--- src/rtl/muldiv_seq.sv ---
// Multi-cycle MULT/MULTU/DIV/DIVU sequencer that iterates through the shared EX-stage ALU.
// Optional MULDIV_STALL_CNT_EN adds a saturating stall-cycle counter output (stall_cnt).
module muldiv_seq #(
  parameter int XLEN = 32
) (
  input  logic            clk,
  input  logic            reset,
  input  logic            start,
  input  logic [1:0]      op,
  input  logic [XLEN-1:0] rs_val,
  input  logic [XLEN-1:0] rt_val,
  input  logic [4:0]      ex_alu_op,
  input  logic [XLEN-1:0] ex_arg1,
  input  logic [XLEN-1:0] ex_arg2,
  input  logic [XLEN-1:0] alu_result,
  output logic [4:0]      alu_op,
  output logic [XLEN-1:0] alu_arg1,
  output logic [XLEN-1:0] alu_arg2,
  output logic            busy,
  output logic            stall,
  output logic            done,
  output logic            div_by_zero,
  output logic [XLEN-1:0] hi,
  output logic [XLEN-1:0] lo
`ifdef MULDIV_STALL_CNT_EN
  ,
  output logic [31:0]     stall_cnt
`endif
);

  // state   | meaning
  // IDLE    | ALU passed through to EX, waiting for start
  // NEG_A   | absolute value of operand A in lo
  // NEG_B   | absolute value of operand B in mcand
  // ITER    | XLEN shift-add / restoring-divide steps
  // FIX_LO  | apply result sign to lo
  // FIX_HI  | apply result sign to hi, divide-by-zero override
  // DONE    | one-cycle done pulse, ALU passed through
  typedef enum logic [2:0] {
    S_IDLE, S_NEG_A, S_NEG_B, S_ITER, S_FIX_LO, S_FIX_HI, S_DONE
  } state_t;

  localparam logic [4:0] ALU_ADD = 5'b00000;
  localparam logic [4:0] ALU_SUB = 5'b00001;
  localparam logic [4:0] ALU_NOR = 5'b00100;
  localparam int CW = $clog2(XLEN);

  state_t          state;
  logic [XLEN-1:0] mcand;
  logic [XLEN-1:0] rs_orig;
  logic            neg_a;
  logic            neg_b;
  logic            is_div;
  logic            dz;
  logic [CW-1:0]   cnt;

  logic [XLEN-1:0] rem_s;
  logic            take;
  logic            negate;
  logic            carry;

  assign rem_s  = {hi[XLEN-2:0], lo[XLEN-1]};
  assign take   = hi[XLEN-1] | (rem_s >= mcand);
  assign negate = neg_a ^ neg_b;
  assign carry  = (alu_result < hi);

  assign busy  = (state != S_IDLE);
  assign done  = (state == S_DONE);
  assign stall = ((state != S_IDLE) && (state != S_DONE)) || (start && (state == S_IDLE));

  always_comb begin
    alu_op   = ex_alu_op;
    alu_arg1 = ex_arg1;
    alu_arg2 = ex_arg2;
    case (state)
      S_NEG_A, S_FIX_LO: begin
        alu_op   = ALU_SUB;
        alu_arg1 = '0;
        alu_arg2 = lo;
      end
      S_NEG_B: begin
        alu_op   = ALU_SUB;
        alu_arg1 = '0;
        alu_arg2 = mcand;
      end
      S_ITER: begin
        if (is_div) begin
          alu_op   = ALU_SUB;
          alu_arg1 = rem_s;
          alu_arg2 = mcand;
        end else begin
          alu_op   = ALU_ADD;
          alu_arg1 = hi;
          alu_arg2 = lo[0] ? mcand : '0;
        end
      end
      S_FIX_HI: begin
        // A zero low word means the +1 of the 64-bit negation carried into hi.
        if (!is_div && (lo != '0)) begin
          alu_op   = ALU_NOR;
          alu_arg1 = hi;
          alu_arg2 = hi;
        end else begin
          alu_op   = ALU_SUB;
          alu_arg1 = '0;
          alu_arg2 = hi;
        end
      end
      default: ;
    endcase
  end

  always_ff @(posedge clk or posedge reset) begin
    if (reset) begin
      state       <= S_IDLE;
      hi          <= '0;
      lo          <= '0;
      mcand       <= '0;
      rs_orig     <= '0;
      neg_a       <= 1'b0;
      neg_b       <= 1'b0;
      is_div      <= 1'b0;
      dz          <= 1'b0;
      cnt         <= '0;
      div_by_zero <= 1'b0;
    end else begin
      case (state)
        S_IDLE: begin
          if (start) begin
            hi          <= '0;
            lo          <= rs_val;
            mcand       <= rt_val;
            rs_orig     <= rs_val;
            neg_a       <= op[0] & rs_val[XLEN-1];
            neg_b       <= op[0] & rt_val[XLEN-1];
            is_div      <= op[1];
            dz          <= op[1] & (rt_val == '0);
            div_by_zero <= 1'b0;
            state       <= S_NEG_A;
          end
        end
        S_NEG_A: begin
          if (neg_a) lo <= alu_result;
          state <= S_NEG_B;
        end
        S_NEG_B: begin
          if (neg_b) mcand <= alu_result;
          cnt   <= CW'(XLEN - 1);
          state <= S_ITER;
        end
        S_ITER: begin
          if (is_div) begin
            if (take) begin
              hi <= alu_result;
              lo <= {lo[XLEN-2:0], 1'b1};
            end else begin
              hi <= rem_s;
              lo <= {lo[XLEN-2:0], 1'b0};
            end
          end else begin
            {hi, lo} <= {carry, alu_result, lo[XLEN-1:1]};
          end
          cnt <= cnt - 1'b1;
          if (cnt == '0) state <= S_FIX_LO;
        end
        S_FIX_LO: begin
          if (negate) lo <= alu_result;
          state <= S_FIX_HI;
        end
        S_FIX_HI: begin
          if (dz) begin
            hi          <= rs_orig;
            lo          <= '1;
            div_by_zero <= 1'b1;
          end else if (is_div ? neg_a : negate) begin
            // Remainder follows the dividend sign; product uses the combined sign.
            hi <= alu_result;
          end
          state <= S_DONE;
        end
        S_DONE: state <= S_IDLE;
        default: state <= S_IDLE;
      endcase
    end
  end

`ifdef MULDIV_STALL_CNT_EN
  always_ff @(posedge clk or posedge reset) begin
    if (reset) begin
      stall_cnt <= '0;
    end else if (stall && (stall_cnt != 32'hFFFF_FFFF)) begin
      stall_cnt <= stall_cnt + 32'd1;
    end
  end
`endif

endmodule

--- config.mk ---
export PLATFORM = ihp-sg13g2
export DESIGN_NAME = muldiv_seq
export DESIGN_NICKNAME = d
export VERILOG_FILES = /design/src/rtl/muldiv_seq.sv
export SDC_FILE = /design/constraint.sdc
export NUM_CORES = 1
export LEC_CHECK = 0
export BUFFER_PORTS_ARGS = -buffer_cell sg13g2_buf_1
export CAP_MARGIN = 20
export CORE_ASPECT_RATIO = 0.75
export CORE_MARGIN = 20
export CORE_UTILIZATION = 60
export CTS_CLUSTER_SIZE = 6
export DETAILED_ROUTE_END_ITERATION = 12
export GPL_TIMING_DRIVEN = 1
export PLACE_DENSITY = 0.86
export SLEW_MARGIN = 20
export SYNTH_ARGS = -nofsm -noshare
export SYNTH_HDL_FRONTEND = slang
export SYNTH_SLANG_ARGS = --single-unit
--- constraint.sdc ---
create_clock -name clk -period 8.8 [get_ports clk]
set_clock_uncertainty 0.05 [all_clocks]
set_input_delay 1.76 -clock clk [delete_from_list [all_inputs] [get_ports clk]]
set_output_delay 1.76 -clock clk [all_outputs]
set_load 0.05 [all_outputs]
--- ihp-sg13g2_excerpts/config.mk ---
# Some lines of ihp-sg13g2/config.mk
# A value set with ?= is a default, which the design's own settings replace.
export DONT_USE_CELLS += \
sg13g2_lgcp_1 \
sg13g2_sighold \
sg13g2_slgcp_1 \
sg13g2_dfrbp_2
export IO_PLACER_V ?= Metal2
export IO_PLACER_H ?= Metal3
export CORE_MARGIN ?= 17.5
export PLACE_DENSITY ?= 0.65
export MIN_ROUTING_LAYER    ?= Metal2
export MAX_ROUTING_LAYER    ?= Metal5
--- ihp-sg13g2_excerpts/tech.lef ---
# Some lines of ihp-sg13g2/lef/sg13g2_tech.lef
LAYER Metal2
  TYPE ROUTING ;
  DIRECTION VERTICAL ;
  PITCH 0.48 ;
  WIDTH 0.20 ;
END Metal2
LAYER Metal3
  TYPE ROUTING ;
  DIRECTION HORIZONTAL ;
  PITCH 0.42 ;
  WIDTH 0.20 ;
END Metal3
LAYER Metal4
  TYPE ROUTING ;
  DIRECTION VERTICAL ;
  PITCH 0.48 ;
  WIDTH 0.20 ;
END Metal4
LAYER Metal5
  TYPE ROUTING ;
  DIRECTION HORIZONTAL ;
  PITCH 0.42 ;
  WIDTH 0.20 ;
END Metal5
# Some lines of ihp-sg13g2/lef/sg13g2_stdcell.lef
SITE CoreSite
  CLASS CORE ;
  SIZE 0.48 BY 3.78 ;
END CoreSite
--- ihp-sg13g2_excerpts/setRC.tcl ---
# Some lines of ihp-sg13g2/setRC.tcl
# kohm/um and pF/um, for estimates until the routed wires are extracted.
set_layer_rc -layer Metal2 -resistance 2.53519E-03 -capacitance 1.69121E-04
set_layer_rc -layer Metal3 -resistance 1.54329E-03 -capacitance 1.82832E-04
set_layer_rc -layer Metal4 -resistance 6.31424E-04 -capacitance 1.66454E-04
set_layer_rc -layer Metal5 -resistance 6.84051E-04 -capacitance 8.57431E-05
set_wire_rc -signal -resistance 2.07259E-03 -capacitance 1.73072E-04
set_wire_rc -clock -resistance 2.48603E-03 -capacitance 1.44812E-04
--- ihp-sg13g2_excerpts/cells.lib ---
/* An excerpt, not the whole library; the values are those that the flow read. It holds, for a
   selection of cell families, the type with the most total area after synthesis. Some cells of the
   worst setup path after synthesis are included. Delay tables are given for some arcs of that path,
   cut to the rows and columns near its slews and loads. The other tables are samples, cut to their
   first index points. Everything else is left out. */
/* ihp-sg13g2/lib/sg13g2_stdcell_typ_1p20V_25C.lib */
library (sg13g2_stdcell_typ_1p20V_25C) {
  delay_model : table_lookup;
  capacitive_load_unit (1,pf);
  leakage_power_unit : "1pW";
  time_unit : "1ns";
  voltage_unit : "1V";
  nom_temperature : 25;
  nom_voltage : 1.2;
  operating_conditions (sg13g2_stdcell_typ_1p20V_25C) {
    process : 1;
    temperature : 25;
    voltage : 1.2;
  }
  lu_table_template (TIMING_DELAY_7x7ds1) {
    variable_1 : input_net_transition;
    variable_2 : total_output_net_capacitance;
  }
  power_lut_template (passive_POWER_7x1ds1) {
    variable_1 : input_transition_time;
  }
  cell (sg13g2_a21oi_1) {
    area : 9.072;
    cell_leakage_power : 114.477;
    pin (Y) {
      direction : "output";
      function : "!((A1*A2)+B1)";
      max_capacitance : 0.3;
      timing () {
        related_pin : "A1";
        timing_sense : negative_unate;
        timing_type : combinational;
        cell_rise (TIMING_DELAY_7x7ds1) {
          index_1 ("0.0186, 0.0966");
          index_2 ("0.039, 0.0648");
          values ( \
            "0.268736, 0.417645", \
            "0.301619, 0.450773" \
          );
        }
      }
    }
    pin (A1) {
      direction : "input";
      capacitance : 0.00301392;
      rise_capacitance : 0.00298592;
      fall_capacitance : 0.00304192;
    }
    pin (A2) {
      direction : "input";
      capacitance : 0.00304949;
      rise_capacitance : 0.00309582;
      fall_capacitance : 0.00300316;
    }
    pin (B1) {
      direction : "input";
      capacitance : 0.00287829;
      rise_capacitance : 0.0029488;
      fall_capacitance : 0.00280779;
    }
  }
  cell (sg13g2_dfrbpq_1) {
    area : 48.9888;
    cell_leakage_power : 510.516;
    pin (Q) {
      direction : "output";
      function : "IQ";
      max_capacitance : 0.3;
    }
    pin (CLK) {
      direction : "input";
      capacitance : 0.00276968;
      rise_capacitance : 0.00296935;
      fall_capacitance : 0.00253673;
      internal_power () {
        rise_power (passive_POWER_7x1ds1) {
          index_1 ("0.0186, 0.0966");
          values ( \
            "0.0110468, 0.0106605" \
          );
        }
      }
    }
    pin (D) {
      direction : "input";
      capacitance : 0.00141962;
      rise_capacitance : 0.00140953;
      fall_capacitance : 0.00142972;
    }
    pin (RESET_B) {
      direction : "input";
      capacitance : 0.00508666;
      rise_capacitance : 0.00509659;
      fall_capacitance : 0.00507838;
    }
    ff (IQ,IQN) {
      clear : "RESET_B'";
      clocked_on : "CLK";
      next_state : "D";
    }
  }
  cell (sg13g2_inv_1) {
    area : 5.4432;
    pin (Y) {
      direction : "output";
      function : "!(A)";
      max_capacitance : 0.3;
      timing () {
        related_pin : "A";
        timing_sense : negative_unate;
        timing_type : combinational;
        cell_fall (TIMING_DELAY_7x7ds1) {
          index_1 ("0.0186, 0.0966, 0.174");
          index_2 ("0.001, 0.0234, 0.039");
          values ( \
            "0.0198838, 0.0721482, 0.106608", \
            "0.0396842, 0.11785, 0.155482", \
            "0.0504068, 0.151895, 0.196172" \
          );
        }
      }
    }
    pin (A) {
      direction : "input";
      capacitance : 0.00286745;
      rise_capacitance : 0.0029192;
      fall_capacitance : 0.00281571;
    }
  }
  cell (sg13g2_mux2_1) {
    area : 18.144;
    cell_leakage_power : 246.339;
    pin (X) {
      direction : "output";
      function : "(!S*A0)+(S*A1)";
      max_capacitance : 0.3;
    }
    pin (A0) {
      direction : "input";
      capacitance : 0.00278055;
      rise_capacitance : 0.00282301;
      fall_capacitance : 0.00273808;
    }
    pin (A1) {
      direction : "input";
      capacitance : 0.00288461;
      rise_capacitance : 0.0029269;
      fall_capacitance : 0.00284232;
    }
    pin (S) {
      direction : "input";
      capacitance : 0.00505031;
      rise_capacitance : 0.00509659;
      fall_capacitance : 0.00500403;
    }
  }
  cell (sg13g2_o21ai_1) {
    area : 9.072;
    cell_leakage_power : 126.64;
    pin (Y) {
      direction : "output";
      function : "!((A1+A2)*B1)";
      max_capacitance : 0.3;
    }
    pin (A1) {
      direction : "input";
      capacitance : 0.00337155;
      rise_capacitance : 0.00346418;
      fall_capacitance : 0.00327892;
    }
    pin (A2) {
      direction : "input";
      capacitance : 0.0033406;
      rise_capacitance : 0.00352754;
      fall_capacitance : 0.00315366;
    }
    pin (B1) {
      direction : "input";
      capacitance : 0.00320963;
      rise_capacitance : 0.00329962;
      fall_capacitance : 0.00311964;
    }
  }
}
# The excerpt's cells in the synthesized netlist
[synth_cell_usage]
columns = ["cell", "n", "total_area_um2"]
rows = [
  ["dfrbpq_1", 141, 6907.4],
  ["mux2_1", 111, 2014.0],
  ["o21ai_1", 186, 1687.4],
  ["a21oi_1", 179, 1623.9],
  ["inv_1", 38, 206.8],
  ["types not in the excerpt (35)", 1125, 10873.2],
  ["all cells", 1780, 23312.7],
]

# Worst setup path after synthesis, arc by arc
# OpenSTA, ideal clock, no wires.
[synth_path_start]
kind = "in2out"
port_arrival_ns = 1.7600
[synth_arcs]
columns = ["cell", "pins", "edges", "input_transition_ns", "output_load_pF", "arc_delay_ns", "out_arrival_ns"]
rows = [
  ["inv_1", "A->Y", "rise->fall", 0.0000, 0.0030, 0.0194, 1.7794],
  ["a21oi_1", "A1->Y", "fall->rise", 0.0128, 0.0500, 0.3298, 2.1091],
]
[synth_path_end]
arrival_ns = 2.1091
required_time_ns = 6.9900
slack_ns = 4.8809

==> flow_summary_export.csv <==
group,metric,value,unit
clock_tree,cts_sinks,141,
timing,whs,261,ps
run_status,violations,"fanout limit",
placement,hpwl,57200,um
pwr,leakage,0.898,uW
setup_path,end_kind,"output pin",
floorplanning,core-area,37800,um^2
pwr,peakVddDrop,0.00382,V
floorplanning,io_pins,307,
timing,hold_viol_final,0,
grt,grtUsageTotal,16.3,%
floorplanning,die_h,211,um
run,drv_cap,0,
timing,setup_slack,4470,ps
drt,dr_wl_metal4,7360,um
drt,routedLengthmetal2,30100,um
clock_tree,htreeDepth,5,
grt,grt_first_pass_wirelength,106000,um
floorplanning,die_area,56400,um^2
clock_tree,cts_tree,"built",
floorplanning,die_w,268,um
drt,totalWireLength,72500,um
pwr,pwr-share-clk,17.7,%
synth,ys_warn_count,1,
synth,synth.most_common_cell,"o21ai_1",
synth,synth_area_leaders,"dfrbpq_1, mux2_1, o21ai_1",
timing,fin_tns_setup,0,ps
cells_and_area,antenna_cells,0,
timing,drv_fanout,1,
drt,drc,0,
drt,ant_nets,0,
synth,syn-cell-area,23300,um^2
cells_and_area,drive_gt1_share,3.15,%
drt,drtPass1Iterations,5,
clock_tree,clk_latency,380,ps
clock_tree,cts_root_buf,"buf_8",
floorplanning,num_rows,44,
synth,ys.flop_type,"dfrbpq_1",
timing,worst_slew_pin_slew,631,ps
cells_and_area,syn2layout_area_growth,11.6,%
drt,avgViaCountPerCell,7.06,
synth,synth_seq_area_share,29.6,%
setup_path,worst-path-max-fanout,8,
cells_and_area,layout.nets,2284,
clock_tree,postCtsSetupBuffers,0,
drt,vias,15008,
timing,slew_headroom,74.8,%
run_status,status,"finished with violations",
cells_and_area,fin_util,68.9,%
pwr,power.switching,2020,uW
synth,syn_area_per_cell,13.1,um^2
setup_path,critPathLaunchType,"flip-flop",
min_path,hold_class,"reg2reg",
grt,grt_max_degree,17,
timing,rsz0062_at_grt,"no",
synth,postSynthCellCount,1780,
drt,drt_iter0_drc,1522,
synth,syn_nets,1950,
setup_path,arrival,2520,ps
placement,placed_cells,2063,
timing,layout_worst_path_cycle_share,49.3,%
setup_path,cp.required,6990,ps
clock_tree,cts_buffers,49,
timing,max_freq,231,MHz
synth,synth_common_cells,"o21ai_1, a21oi_1, nand2_1",
setup_path,critPathKind,"reg2out",
pwr,sw_frac_of_total,45.3,%
timing,maxSlewViolCount,0,
cells_and_area,fillers,1831,
synth,synth_cell_type_count,40,
placement,place_ws,4550,ps
pwr,p_int,2440,uW
drt,wl_metal3,34400,um
clock_tree,path_clk_slew,30,ps
clock_tree,post_cts_resized,0,
pwr,combPwrFrac,49.0,%
pwr,power_density,171,nW/um^2
clock_tree,clockBufferDepth,3,
grt,antenna_found_initial,0,
placement,portBuffers,306,
timing,finalSetupViolCount,0,
cells_and_area,finalNonFillerCells,2125,
synth,yosys.area.top_type,"dfrbpq_1",
drt,wl_per_cell,34.1,um
grt,grt.overflow.total,0,
synth,synth_top_area_share,29.6,%
grt,grt_pass1_vias,13951,
pwr,pwr-share-seq,33.3,%
timing,fin_crit,4330,ps
clock_tree,hold_buffers,0,
placement,gp_congestion,0.603,
floorplanning,initial_core_util,61.7,%
synth,synth_seq_cells,141,
floorplanning,well_tap_count,0,
[power by group through the flow]
stage               clock, uW  combinational, uW  sequential (uW)
floorplan                   0               1670             1540
global placement            0               2060             1470
detailed placement          0               2120             1480
CTS                       784               2150             1470
global route              814               2320             1510
finish                    790               2180             1490
[worst max-delay path, stage by stage (launching register included)]
cell and delay [ps]:
dfrbpq_1 370, nor4_1 170, nand4_1 250, o21ai_1 280, o21ai_1 340, buf_1 230, buf_1 170, nand2_1 80
nand2_1 60, buf_1 180
[cell usage in the layout, fill, tap and decap left out, drive strengths merged]
| cell | Yosys | layout |
|---|---|---|
| mux2 | 111 | 111 |
| nand2 | 168 | 168 |
| xor2 | 5 | 5 |
| a221oi | 13 | 13 |
| nand3b | 32 | 32 |
| and3 | 32 | 32 |
| buf | 248 | 580 |
| xnor2 | 16 | 16 |
| dfrbpq | 141 | 141 |
| o21ai | 186 | 186 |
| nand2b | 102 | 102 |
| nor2b | 86 | 86 |
| inv | 42 | 55 |
| nor3 | 73 | 73 |
| and2 | 31 | 31 |
| a21oi | 181 | 181 |
| nor4 | 23 | 23 |
| or4 | 1 | 1 |
| or2 | 3 | 3 |
| a22oi | 110 | 110 |
| or3 | 1 | 1 |
| a21o | 3 | 3 |
| nand4 | 11 | 11 |
| and4 | 3 | 3 |
| nor2 | 149 | 149 |
| nand3 | 9 | 9 |
[registers in the layout, summed over array words and instances, names as in the netlist]
| name | flops |
|---|---|
| cnt | 5 |
| div_by_zero | 1 |
| dz | 1 |
| hi | 32 |
| is_div | 1 |
| lo | 32 |
| mcand | 32 |
| neg_a | 1 |
| neg_b | 1 |
| rs_orig | 32 |
| state | 3 |
[layout make-up]
type,count,area [um^2],area share (%)
multi-input combinational,1349,13500,51.7
sequential,141,6910,26.5
timing repair buffer,531,3850,14.8
clock buffer,49,1500,5.78
inverter,42,236,0.906
clock inverter,13,70.8,0.272
[path summary, 6_finish.rpt]
kind,startpoint,endpoint,slack [ps],cells after the start
max in group asynchronous,reset,rs_orig[3]$_DFFE_PP0P_,5640,7
worst max-delay path,lo[31]$_DFFE_PP0P_,alu_arg1[0],4470,9
min in group asynchronous,reset,lo[24]$_DFFE_PP0P_,1790,2
worst max register to register,lo[31]$_DFFE_PP0P_,hi[23]$_DFFE_PP0P_,5770,12
worst min register to register,div_by_zero$_DFFE_PP0P_,div_by_zero$_DFFE_PP0P_,260,2
worst min-delay path,div_by_zero$_DFFE_PP0P_,div_by_zero$_DFFE_PP0P_,260,2
[layer usage]
layer	track usage, %	share of wire (%)	up-vias
Metal5	0.0243	0.95	-
Metal3	28.2	47	1258
Metal4	1.81	10	91
Metal1	-	-	6892
Metal2	36.1	41	6767
[logic make-up after synthesis]
logic type | Yosys count | share of synthesized area [%]
muxes | 111 | 8.64
and+or+nand+nor | 724 | 27.3
xor gates and xnor gates | 21 | 1.31
AOI/OAI and AO/OA | 493 | 20.4
DFF | 141 | 29.6
buffers and inverters | 290 | 12.6
[per-stage QoR]
step	area [um^2]	total power [uW]
final	26000	4460
after global routing	26000	4640
after CTS	26000	4400
after detailed placement	24500	3600
after global placement	24500	3530
after floorplan	23300	3210
Note: power is estimated with default switching activity, not from simulation.
